--- src/rtl/conv_pkg.sv ---
`default_nettype none
// ============================================================================
// Module   : conv_pkg
// Purpose  : Shared types and default constants for the 5-tap convolution
//            line controller (FSM state encoding, default geometry, stall
//            counter width).
// Revision : 1.0 - initial release
// ============================================================================
package conv_pkg;

    // Controller phases: idle, weight load, pixel stream, pipeline drain,
    // one-cycle completion.
    typedef enum logic [2:0] {
        ST_IDLE   = 3'd0,
        ST_LOAD_W = 3'd1,
        ST_STREAM = 3'd2,
        ST_DRAIN  = 3'd3,
        ST_DONE   = 3'd4
    } conv_state_t;

    localparam int c_TAPS        = 5;
    localparam int c_PIPE_LAT    = 5;
    localparam int c_I_X         = 8;
    localparam int c_I_W         = 8;
    localparam int c_LEN_W       = 8;
    localparam int c_STALL_CNT_W = 16;

endpackage : conv_pkg
`default_nettype wire

--- src/rtl/conv_valid_pipe.sv ---
`default_nettype none
// ============================================================================
// Module   : conv_valid_pipe
// Purpose  : Enable-gated shift register that follows a "this pixel completes
//            a full window" tag through the datapath latency. It moves only
//            when the datapath advances, so it stays aligned with the PEs.
// Ports    : i_clk, i_rst_n  - clock, async active-low reset
//            i_en            - datapath advance enable
//            i_valid         - tag entering with the current pixel
//            o_valid         - tail tag qualified by i_en
// Revision : 1.0 - initial release
// ============================================================================
module conv_valid_pipe
    import conv_pkg::*;
#(
    parameter int PIPE_LAT = c_PIPE_LAT
) (
    input  logic i_clk,
    input  logic i_rst_n,
    input  logic i_en,
    input  logic i_valid,
    output logic o_valid
);

    logic [PIPE_LAT-1:0] r_sr;

    generate
        if (PIPE_LAT == 1) begin : g_single
            always_ff @(posedge i_clk or negedge i_rst_n) begin
                if (!i_rst_n)  r_sr <= '0;
                else if (i_en) r_sr <= i_valid;
            end
        end else begin : g_multi
            always_ff @(posedge i_clk or negedge i_rst_n) begin
                if (!i_rst_n)  r_sr <= '0;
                else if (i_en) r_sr <= {r_sr[PIPE_LAT-2:0], i_valid};
            end
        end
    endgenerate

    // The saturated output only changes on an advancing cycle, so the tail
    // tag is a result strobe only while the pipeline is moving.
    assign o_valid = r_sr[PIPE_LAT-1] & i_en;

endmodule : conv_valid_pipe
`default_nettype wire

--- src/rtl/conv_line_ctrl.sv ---
`default_nettype none
// ============================================================================
// Module   : conv_line_ctrl
// Purpose  : Sequencer for one 5-tap convolution line. Per job: loads TAPS
//            weights, streams cfg_len pixels, drains PIPE_LAT stages, then
//            pulses o_done. Generates the datapath enable, weight select and
//            output-valid strobes.
// Ports    : i_start/i_cfg_len      - job request (sampled only in IDLE)
//            i_w_*/o_w_ready         - weight word handshake
//            i_x_*/o_x_ready         - pixel handshake
//            o_w_sel/o_w/o_x/o_x_en  - datapath controls
//            o_out_valid             - result strobe
//            o_busy/o_done/o_err     - status
//            o_stall_cnt             - starved STREAM cycles
// Options  : CONV_CTRL_STALL_CNT_EN enables the stall counter; otherwise
//            o_stall_cnt is tied to zero.
// Revision : 1.0 - initial release
// ============================================================================
module conv_line_ctrl
    import conv_pkg::*;
#(
    parameter int I_X      = c_I_X,
    parameter int I_W      = c_I_W,
    parameter int TAPS     = c_TAPS,
    parameter int PIPE_LAT = c_PIPE_LAT,
    parameter int LEN_W    = c_LEN_W
) (
    input  logic                     i_clk,
    input  logic                     i_rst_n,
    input  logic                     i_start,
    input  logic [LEN_W-1:0]         i_cfg_len,
    input  logic                     i_w_valid,
    output logic                     o_w_ready,
    input  logic [I_W-1:0]           i_w_data,
    input  logic                     i_x_valid,
    output logic                     o_x_ready,
    input  logic [I_X-1:0]           i_x_data,
    output logic [TAPS-1:0]          o_w_sel,
    output logic [I_W-1:0]           o_w,
    output logic [I_X-1:0]           o_x,
    output logic                     o_x_en,
    output logic                     o_out_valid,
    output logic                     o_busy,
    output logic                     o_done,
    output logic                     o_err,
    output logic [c_STALL_CNT_W-1:0] o_stall_cnt
);

    localparam logic [LEN_W-1:0] c_TAPS_L   = LEN_W'(TAPS);
    localparam logic [LEN_W-1:0] c_TAPS_M1  = LEN_W'(TAPS - 1);
    localparam logic [LEN_W-1:0] c_DRAIN_M1 = LEN_W'(PIPE_LAT - 1);

    conv_state_t      r_state, w_state_nxt;
    logic [LEN_W-1:0] r_len;
    // One counter serves all phases: weight index, pixel index, drain cycle.
    logic [LEN_W-1:0] r_cnt, w_cnt_nxt;
    logic             r_err;
    logic             w_start_ok;
    logic             w_start_bad;
    logic             w_vin;

    assign w_start_ok  = (r_state == ST_IDLE) && i_start && (i_cfg_len >= c_TAPS_L);
    assign w_start_bad = (r_state == ST_IDLE) && i_start && (i_cfg_len <  c_TAPS_L);

    always_ff @(posedge i_clk or negedge i_rst_n) begin
        if (!i_rst_n) begin
            r_state <= ST_IDLE;
            r_cnt   <= '0;
            r_len   <= '0;
            r_err   <= 1'b0;
        end else begin
            r_state <= w_state_nxt;
            r_cnt   <= w_cnt_nxt;
            r_err   <= w_start_bad;
            if (w_start_ok) r_len <= i_cfg_len;
        end
    end

    always_comb begin
        w_state_nxt = r_state;
        w_cnt_nxt   = r_cnt;
        o_w_ready   = 1'b0;
        o_x_ready   = 1'b0;
        o_w_sel     = '0;
        o_w         = '0;
        o_x         = '0;
        o_x_en      = 1'b0;
        w_vin       = 1'b0;
        case (r_state)
            ST_IDLE: begin
                if (w_start_ok) begin
                    w_state_nxt = ST_LOAD_W;
                    w_cnt_nxt   = '0;
                end
            end
            ST_LOAD_W: begin
                o_w_ready = 1'b1;
                if (i_w_valid) begin
                    o_w     = i_w_data;
                    o_w_sel = TAPS'(1) << r_cnt;
                    if (r_cnt == c_TAPS_M1) begin
                        w_state_nxt = ST_STREAM;
                        w_cnt_nxt   = '0;
                    end else begin
                        w_cnt_nxt = r_cnt + LEN_W'(1);
                    end
                end
            end
            ST_STREAM: begin
                o_x_ready = 1'b1;
                o_x_en    = i_x_valid;
                o_x       = i_x_data;
                if (i_x_valid) begin
                    // Pixel p closes a full window once TAPS pixels are in.
                    w_vin = (r_cnt >= c_TAPS_M1);
                    // Equality against len-1 keeps len = 2^LEN_W-1 wrap-free.
                    if (r_cnt == r_len - LEN_W'(1)) begin
                        w_state_nxt = ST_DRAIN;
                        w_cnt_nxt   = '0;
                    end else begin
                        w_cnt_nxt = r_cnt + LEN_W'(1);
                    end
                end
            end
            ST_DRAIN: begin
                o_x_en = 1'b1;
                if (r_cnt == c_DRAIN_M1) begin
                    w_state_nxt = ST_DONE;
                    w_cnt_nxt   = '0;
                end else begin
                    w_cnt_nxt = r_cnt + LEN_W'(1);
                end
            end
            ST_DONE: begin
                w_state_nxt = ST_IDLE;
            end
            default: begin
                w_state_nxt = ST_IDLE;
                w_cnt_nxt   = '0;
            end
        endcase
    end

    assign o_busy = (r_state != ST_IDLE);
    assign o_done = (r_state == ST_DONE);
    assign o_err  = r_err;

    conv_valid_pipe #(
        .PIPE_LAT (PIPE_LAT)
    ) u_valid_pipe (
        .i_clk   (i_clk),
        .i_rst_n (i_rst_n),
        .i_en    (o_x_en),
        .i_valid (w_vin),
        .o_valid (o_out_valid)
    );

`ifdef CONV_CTRL_STALL_CNT_EN
    logic [c_STALL_CNT_W-1:0] r_stall_cnt;

    always_ff @(posedge i_clk or negedge i_rst_n) begin
        if (!i_rst_n) begin
            r_stall_cnt <= '0;
        end else if (w_start_ok) begin
            r_stall_cnt <= '0;
        end else if ((r_state == ST_STREAM) && !i_x_valid && (r_stall_cnt != '1)) begin
            r_stall_cnt <= r_stall_cnt + c_STALL_CNT_W'(1);
        end
    end

    assign o_stall_cnt = r_stall_cnt;
`else
    assign o_stall_cnt = '0;
`endif

endmodule : conv_line_ctrl
`default_nettype wire

--- config.mk ---
export PLATFORM = asap7
export DESIGN_NAME = conv_line_ctrl
export DESIGN_NICKNAME = d
export VERILOG_FILES = /design/src/rtl/conv_pkg.sv /design/src/rtl/conv_valid_pipe.sv /design/src/rtl/conv_line_ctrl.sv
export SDC_FILE = /design/constraint.sdc
export NUM_CORES = 1
export LEC_CHECK = 0
export BUFFER_PORTS_ARGS = -buffer_cell BUFx2_ASAP7_75t_R
export CORE_ASPECT_RATIO = 1.5
export CORE_MARGIN = 1
export CORE_UTILIZATION = 30
export CORNER = BC
export CTS_CLUSTER_DIAMETER = 40
export DETAILED_ROUTE_END_ITERATION = 8
export PLACE_DENSITY = 0.6
export SLEW_MARGIN = 20
export SYNTH_ARGS = -nofsm -noshare
export SYNTH_HDL_FRONTEND = slang
export SYNTH_SLANG_ARGS = --single-unit
--- constraint.sdc ---
# times in ps, capacitances in fF
create_clock -name i_clk -period 220 [get_ports i_clk]
set_clock_uncertainty 20 [all_clocks]
set_input_delay 0 -clock i_clk [delete_from_list [all_inputs] [get_ports i_clk]]
set_output_delay 0 -clock i_clk [all_outputs]
set_load 5 [all_outputs]
==> results.toml, run 1 <==
[status]
status = "finished with violations"
violations = "negative setup slack"

[logic_synthesis]
synth_comb_area_leader = "simple AND/OR/NAND/NOR gates"
synthCells = 218
netlist_top_cells_area = "DFFASRHQNx1, AND3x1, BUFx2, AND2x2, AO21x1"
yosysSeqAreaShare_pct = 34.3
synth_area_per_cell_um2 = 0.127
ys_types = 35
synth_xor_area_share_pct = 6.44
synthSimpleGateAreaFrac_pct = 28.7
synth_compound_area_share_pct = 17.2
synth_top_area_share_pct = 34.3
synth_seq_cells = 25
syn_area_um2 = 27.6
synth_area_leader_cell = "DFFASRHQNx1"
synth_fa_ha_area_share_pct = 0
yosysWarningCount = 1

[detailed_routing]
drc_errors = 0
avgRoutedWirePerCell_um = 1.40
vias_per_cell = 5.20
drt_wl_total_um = 669
dr_total_vias = 2484
drtAntennaViolNets = 0
first_iter_violations = 32
drt_pre_antenna_iters = 2

[setup_path]
endpoint = "r_cnt[1]"
crit_family = "simple AND/OR/NAND/NOR gates"
crit_type = "reg -> reg"
worst-path-stages = 8
cp_slowest_stage_delay_ps = 56
crit_arrival_ps = 265
crit_buf_inv = 1
slowest_stage = "DFFASRHQNx1"
r2r-start = "r_len[2]"
worst_ep_required_time_ps = 237
crit_top_cell = "AO21x1"
r2r_end = "r_cnt[1]"
path_max_fanout = 6
end_kind = "flop"
critPathLaunch = "r_len[2]"
r2r_cells = 8
start_kind = "flop"
worstPathCellList = "AND4x1 -> BUFx3 -> OAI22x1 -> OR3x4 -> OR4x1 -> AO21x1 -> AO21x1 -> AO21x1"
r2r_slack_ps = -28

[cells_and_area]
antenna_cells = 0
nFillCells = 508
drive_gt1_share_pct = 57.7
layout.nets = 422
seq_area_um2 = 9.48
multi_input_area_um2 = 15.0
area_growth_pct = 56.9

[sta]
holdWs_ps = 3.84
period_needed_ps = 248
final_max_slew_viol_count = 0
grt_setup_unrepaired = "true"
worst_slack_ps = -27.6
tns_ps = -217
fmax_mhz = 4040
setup_viol = 14
worst_pin_slew_ps = 88.7
period_share_pct = 113
finalHoldViolCount = 0
relSlewSlack_pct = 72.3

[cts]
cts.htree.levels = 1
clk_latency_ps = 41
clk_pin_slew_worst_paths_ps = 20
root_buffer = "BUFx4"
numCtsBuffers = 3
cts_tree = "built"
clock-sinks = 25
cts.path.max_buffers = 2

[power_and_ir_drop]
leakagePower_nw = 29.1
cellPowerDensity_nw_per_um2 = 12200
vdd_drop_max_mv = 5.14

[hold_path]
hp-class = "in -> async"

[place]
dpl.hpwl_um = 492
gp_congestion = 0.531
io_buffers = 56

[floorplan]
fp.dieArea_um2 = 135
rows = 43
die_h_um = 13.8
design.core.area_um2 = 90.3
fp.dieW_um = 9.83
io_pins = 73
start_util_pct = 30.6

[global_route]
grt_pass1_vias = 2376
grt.overflow.total = 0
grt_max_degree = 26
grt_usage_pct = 6.17
grt_first_pass_wirelength_mm = 1.10

[job]
cap_viol_max_count = 0
[stage by stage]
step                      cells  setup slack [ps]  utilization [%]  power, mW  area (µm²)
after floorplan             257             -27.1                -      0.347        29.3
after global placement      404             -25.4             40.3      0.384        36.4
after detailed placement    404             -27.2             40.3      0.386        36.4
after CTS                   474             -26.4             47.1      0.526        42.5
after global routing        478             -33.7             48.0      0.548        43.3
final                       478             -27.6             48.0      0.528        43.3
[registers in the layout, indices dropped and copies added (netlist names)]
signal / count
o_err: 1
r_cnt: 8
r_len: 8
r_state: 3
u_valid_pipe.r_sr: 5
[cell type report]
cell class | instances | area share (%)
tie | 41 | 4.14
multi-input combinational | 141 | 34.6
sequential | 25 | 21.9
inverter | 22 | 2.32
timing repair buffer | 159 | 30.0
tap | 86 | 5.79
clock buffer | 4 | 1.25
[report_power, final]
group          switching [mW]  total (mW)  internal, mW
logic                   0.102       0.224         0.122
registers              0.0230       0.188         0.164
clock network          0.0534       0.117        0.0635
[worst min path at each step]
stage,from,endpoint,slack [ps],cells past startpoint
floorplan,i_rst_n,o_err,-37,0
global route,i_rst_n,u_valid_pipe.r_sr[3],5,6
CTS,i_x_valid,u_valid_pipe.r_sr[0],2,6
global placement,i_rst_n,u_valid_pipe.r_sr[4],-6,1
detailed placement,i_rst_n,u_valid_pipe.r_sr[4],-6,1
finish,i_rst_n,u_valid_pipe.r_sr[3],4,6
[cells in the mapped netlist (all sizes together)]
cell / number
TIEHI: 1
OR5: 1
DFFASRHQN: 25
OR4: 3
AND3: 19
AO32: 4
XNOR2: 8
XOR2: 3
OA21: 12
AND2: 18
OAI22: 1
AOI21: 5
AO21: 15
TIELO: 1
AO22: 4
INV: 22
NOR2: 9
NAND2: 13
AND5: 3
OA211: 2
OR2: 5
NOR3: 1
OAI21: 2
BUF: 29
AND4: 5
OR3: 7
[layer usage]
metal / wire (µm) / global-route usage, %
M2: 236 / 12.4
M5: 22 / 1.97
M3: 355 / 13.6
M4: 55 / 1.77
M6: 0 / 0
M7: 0 / 0
[what timing repair did]
| item | CTS | global route |
|---|---|---|
| endpoints found under the setup margin | 34 | 27 |
| hold endpoints to repair | 38 | 0 |
| pin swaps | 20 | 8 |
| setup buffers | 12 | 4 |
| gates resized for setup | 19 | 18 |
| hold buffers | 53 | 0 |
| cloned | 1 | 1 |
[worst reg2reg max path: cells and delay by family (launching register included)]
family / cells / stage delay [ps]
DFF: 1 / 56
buffers and inverters: 1 / 16
and+or+nand+nor: 3 / 94
AOI/OAI and AO/OA: 4 / 59
[cell families after synthesis]
kind of cell    count (synthesis)
compound gates                 45
buf+inv                        51
other cells                     2
xor+xnor                       11
flops                          25
simple gates                   84
[layout by cell type (no fill, tap or decap), types with 4 or more instances in the layout]
| cell | count |
|---|---|
| OA21x2 | 13 |
| AND2x2 | 17 |
| AND3x1 | 18 |
| TIEHIx1 | 25 |
| INVx1 | 19 |
| NOR2x1 | 7 |
| NAND2x1 | 11 |
| AO21x1 | 14 |
| TIELOx1 | 16 |
| AOI21x1 | 5 |
| AND4x1 | 5 |
| XNOR2x2 | 7 |
| DFFASRHQNx1 | 25 |
| BUFx3 | 57 |
| BUFx6f | 8 |
| BUFx2 | 94 |
| OR2x2 | 5 |
| AO32x1 | 4 |
No activity file was read; power rests on OpenSTA's default activity.
==> inputs of run 2 (changes only) <==
--- a/config.mk
+++ b/config.mk
@@ -12,7 +12,7 @@
 export CORNER = BC
 export CTS_CLUSTER_DIAMETER = 40
 export DETAILED_ROUTE_END_ITERATION = 8
-export PLACE_DENSITY = 0.6
+export PLACE_DENSITY = 0.58
 export SLEW_MARGIN = 20
 export SYNTH_ARGS = -nofsm -noshare
 export SYNTH_HDL_FRONTEND = slang
==> constraint.sdc (replaced) <==
# times in ps, capacitances in fF
create_clock -name i_clk -period 230 [get_ports i_clk]
set_clock_uncertainty 20 [all_clocks]
set_input_delay 0 -clock i_clk [delete_from_list [all_inputs] [get_ports i_clk]]
set_output_delay 0 -clock i_clk [all_outputs]
set_load 5 [all_outputs]
==> results.toml, run 2 (synthesis results as in run 1) <==
[floorplan]
io_pins = 73
die_h_um = 13.8
rows = 43
fp.dieArea_um2 = 135
start_util_pct = 30.6
fp.dieW_um = 9.83
design.core.area_um2 = 90.3

[power_and_ir_drop]
cellPowerDensity_nw_per_um2 = 11400
vdd_drop_max_mv = 4.24
leakagePower_nw = 26.9

[global_route]
grt.overflow.total = 0
grt_pass1_vias = 2369
grt_first_pass_wirelength_mm = 1.06
grt_usage_pct = 5.99
grt_max_degree = 26

[detailed_routing]
drc_errors = 0
wl_m3_um = 357
dr_wl_m4_um = 57
drt_pre_antenna_iters = 4
routedLengthm2_um = 222
avgRoutedWirePerCell_um = 1.40
vias_per_cell = 5.16
top_layer_used = "M5"
first_iter_violations = 54
drtAntennaViolNets = 0
dr_total_vias = 2432
drt_wl_total_um = 659

[place]
gp_congestion = 0.534
dpl.hpwl_um = 484
dp_slack_ps = -19.5
io_buffers = 56

[setup_path]
worst_ep_required_time_ps = 248
end_kind = "flop"
crit_family = "compound AO/OA/AOI/OAI gates"
crit_type = "reg -> reg"
start_kind = "flop"
worstPathCellList = "BUFx3 -> XOR2x2 -> OR4x1 -> AO32x1 -> OR2x2 -> OA21x2 -> AO21x1 -> AO22x1"
slowest_stage = "DFFASRHQNx1"
crit_arrival_ps = 267
path_max_fanout = 6
cp_slowest_stage_delay_ps = 57
crit_buf_inv = 1

[cts]
cts.htree.levels = 1
cts.path.max_buffers = 2
root_buffer = "BUFx4"
clk_pin_slew_worst_paths_ps = 20
cts_tree = "built"
clock-sinks = 25
numCtsBuffers = 3
clk_latency_ps = 41

[sta]
fmax_mhz = 4020
final_max_slew_viol_count = 0
finalHoldViolCount = 0
worst_slack_ps = -19.0
setup_viol = 8
grt_setup_unrepaired = "true"
relSlewSlack_pct = 73.9
period_share_pct = 108
worst_pin_slew_ps = 83.4
period_needed_ps = 249
tns_ps = -123

[cells_and_area]
layout_commonest_cell = "BUFx2"
drive_gt1_share_pct = 55.3
antenna_cells = 0
layout_common_cells = "BUFx2, BUFx3, DFFASRHQNx1, TIEHIx1, INVx1"
top_regs = "r_cnt: 8 flops, r_len: 8 flops, u_valid_pipe.r_sr: 5 flops"
final_core_util_pct = 46.3
area_growth_pct = 51.3
layout.nets = 415
nFillCells = 531

[status]
violations = "negative setup slack"
status = "finished with violations"

[hold_path]
hp-class = "in -> reg"

[job]
cap_viol_max_count = 0
-- run 2: worst min-delay path, delay by kind of cell --
family          cells  cell delay, ps
compound gates      1              15
buf+inv             5              62
-- run 2: repair_timing --
action,in CTS,in global routing
hold buffers,53,0
endpoints found under the setup margin,24,20
setup buffers,9,1
cloned,1,0
hold endpoints to repair,37,0
resized for setup,7,5
pin swaps,18,8
-- run 2: routing by layer --
metal,up-vias,GRT usage (%)
M1,1009,-
M4,27,2.10
M6,0,0
M3,113,13.6
M7,-,0
M5,0,2.12
M2,1283,11.1
-- run 2: path summary, 6_finish.rpt --
| path | start | to | slack [ps] | cells past startpoint |
|---|---|---|---|---|
| max in group asynchronous | i_rst_n | r_len[0] | 164 | 6 |
| max reg2reg | r_len[2] | r_cnt[5] | -19 | 8 |
| min | i_x_valid | u_valid_pipe.r_sr[0] | 4 | 6 |
| min reg2reg | u_valid_pipe.r_sr[2] | u_valid_pipe.r_sr[2] | 19 | 1 |
| min in group asynchronous | i_rst_n | u_valid_pipe.r_sr[4] | 5 | 6 |
| max | r_len[2] | r_cnt[5] | -19 | 8 |
-- run 2: through the flow --
step / instances / hold slack [ps] / total power [mW] / area [µm²]
final: 471 / 3.77 / 0.478 / 41.8
after global placement: 403 / -5.28 / 0.372 / 36.2
after detailed placement: 403 / -5.26 / 0.372 / 36.2
after global routing: 471 / 4.02 / 0.494 / 41.8
after CTS: 470 / 2.08 / 0.479 / 41.6
after floorplan: 257 / -36.9 / 0.331 / 29.3
-- run 2: final cells by class --
class / count / area [µm²] / share of cell area, %
repair buffers: 152 / 11.9 / 28.6
tie cells: 41 / 1.79 / 4.29
multi-input cells: 141 / 14.7 / 35.2
well taps: 86 / 2.51 / 6.00
flip-flops and latches: 25 / 9.48 / 22.7
clock buffers: 4 / 0.379 / 0.908
inverters: 22 / 0.991 / 2.37
-- run 2: report_power, final --
part / switching, mW / internal, mW / leakage [nW]
Sequential: 0.0223 / 0.157 / 2.92
Clock: 0.0504 / 0.0371 / 0.272
Combinational: 0.0962 / 0.115 / 23.8
Total: 0.169 / 0.309 / 26.9
==> inputs of run 3 (changes only) <==
--- a/config.mk
+++ b/config.mk
@@ -12,6 +12,7 @@
 export CORNER = BC
 export CTS_CLUSTER_DIAMETER = 40
 export DETAILED_ROUTE_END_ITERATION = 8
+export MAX_ROUTING_LAYER = M5
 export PLACE_DENSITY = 0.58
 export SLEW_MARGIN = 20
 export SYNTH_ARGS = -nofsm -noshare
==> results.toml, run 3 (synthesis results as in run 1) <==
[cells_and_area]
final_core_util_pct = 46.8
layoutNonFillerInstCount = 472
layout.nets = 416
antenna_cells = 0
layout_commonest_cell = "BUFx2"
drive_gt1_share_pct = 55.4
final_design_area_no_fill_um2 = 42.3
top_regs = "r_cnt: 8 flops, r_len: 8 flops, u_valid_pipe.r_sr: 5 flops"
area_growth_pct = 53.1
layout_common_cells = "BUFx2, BUFx3, DFFASRHQNx1, TIEHIx1, INVx1"

[sta]
relSlewSlack_pct = 72.4
worst_pin_slew_ps = 88.3
finalHoldViolCount = 0
period_needed_ps = 249
fmax_mhz = 4020
setup_viol = 11
worst_slack_ps = -19.1
grt_setup_unrepaired = "true"
period_share_pct = 108
final_max_slew_viol_count = 0

[global_route]
grt_max_degree = 26
grt_pass1_vias = 2392
grt.overflow.total = 0
grt_first_pass_wirelength_mm = 1.07
grt_usage_pct = 7.77

[cts]
clk_latency_ps = 42
cts_tree = "built"
root_buffer = "BUFx4"
numCtsBuffers = 3
cts.path.max_buffers = 2
cts.htree.levels = 1
clk_pin_slew_worst_paths_ps = 24
clock-sinks = 25

[setup_path]
crit_type = "reg -> reg"
r2r_cells = 8
start_kind = "flop"
path_max_fanout = 6
end_kind = "flop"
crit_arrival_ps = 266
r2r-start = "r_len[2]"
r2r_end = "r_cnt[1]"
r2r_slack_ps = -19
worst_ep_required_time_ps = 247

[hold_path]
whs_endpoint = "u_valid_pipe.r_sr[0]"
holdPathStages = 6
min_from = "i_x_valid"
hp-class = "in -> reg"

[status]
status = "finished with violations"
violations = "negative setup slack"

[detailed_routing]
avgRoutedWirePerCell_um = 1.39
drt_pre_antenna_iters = 3
dr_total_vias = 2441
drt_wl_total_um = 657
first_iter_violations = 88
drc_errors = 0
drtAntennaViolNets = 0
vias_per_cell = 5.17

[floorplan]
rows = 43
die_h_um = 13.8
fp.dieArea_um2 = 135
fp.dieW_um = 9.83
start_util_pct = 30.6
io_pins = 73
design.core.area_um2 = 90.3

[power_and_ir_drop]
vdd_drop_max_mv = 5.28
cellPowerDensity_nw_per_um2 = 11900
leakagePower_nw = 27.7

[place]
postPlaceCellArea_um2 = 36.2
dp_cells = 403
gp_congestion = 0.575
io_buffers = 56
dpl.hpwl_um = 486
dp_slack_ps = -17.8

[job]
cap_viol_max_count = 0
[run 3: cell count changes in the layout (fill, tap and decap cells not counted), sizes merged]
cell / change
BUF: +1
[run 3: layer usage]
layer / global-route usage (%) / vias to the layer above / routed length, µm
M7: - / - / 0
M6: - / 0 / 0
M5: 1.33 / 0 / 14
M4: 1.77 / 28 / 46
M3: 13.8 / 114 / 356
M2: 11.7 / 1289 / 239
M1: - / 1010 / -
[run 3: report_power, final]
group	internal (mW)	switching, mW	total [mW]
Clock	0.0608	0.0509	0.112
Combinational	0.115	0.0961	0.211
Sequential	0.157	0.0222	0.179
Total	0.333	0.169	0.502
[run 3: cell type report]
cell class	count	area, µm²
tie cells	41	1.79
fillers	491	48.0
well taps	86	2.51
multi-input cells	141	14.8
inverters	22	0.991
clock buffers	4	0.539
flip-flops and latches	25	9.48
repair buffers	153	12.2
[run 3: stage by stage]
stage | hold slack, ps | setup TNS [ps] | total power, mW
after floorplan | -36.9 | -73.9 | 0.331
after global placement | -5.29 | -95.2 | 0.372
after detailed placement | -5.61 | -110 | 0.372
after CTS | 2.34 | -118 | 0.503
after global routing | 4.41 | -217 | 0.519
final | 3.42 | -138 | 0.502
[run 3: worst max path at each step]
stage	start	endpoint	slack [ps]	cells past startpoint
3_5_place_dp	r_len[1]	r_cnt[5]	-18	7
5_1_grt	r_len[2]	r_cnt[5]	-26	8
6_report	r_len[2]	r_cnt[1]	-19	8
2_1_floorplan	r_len[2]	r_cnt[6]	-17	8
3_3_place_gp	r_len[2]	r_cnt[4]	-16	7
4_1_cts	r_len[2]	r_cnt[1]	-18	8
[run 3: worst max-delay path, cell delays in order (launching register included)]
cell	delay [ps]
DFFASRHQNx1	57
BUFx3	20
XOR2x2	19
OR4x1	27
AO32x1	23
OR4x1	28
AO21x1	19
AO21x1	16
AO21x1	15
[run 3: what timing repair did]
item,CTS,global route
pin swaps,18,6
setup endpoints to repair,32,23
setup buffers,8,3
gates cloned,1,0
hold endpoints to repair,40,0
hold buffers,53,0
gates resized for setup,8,16
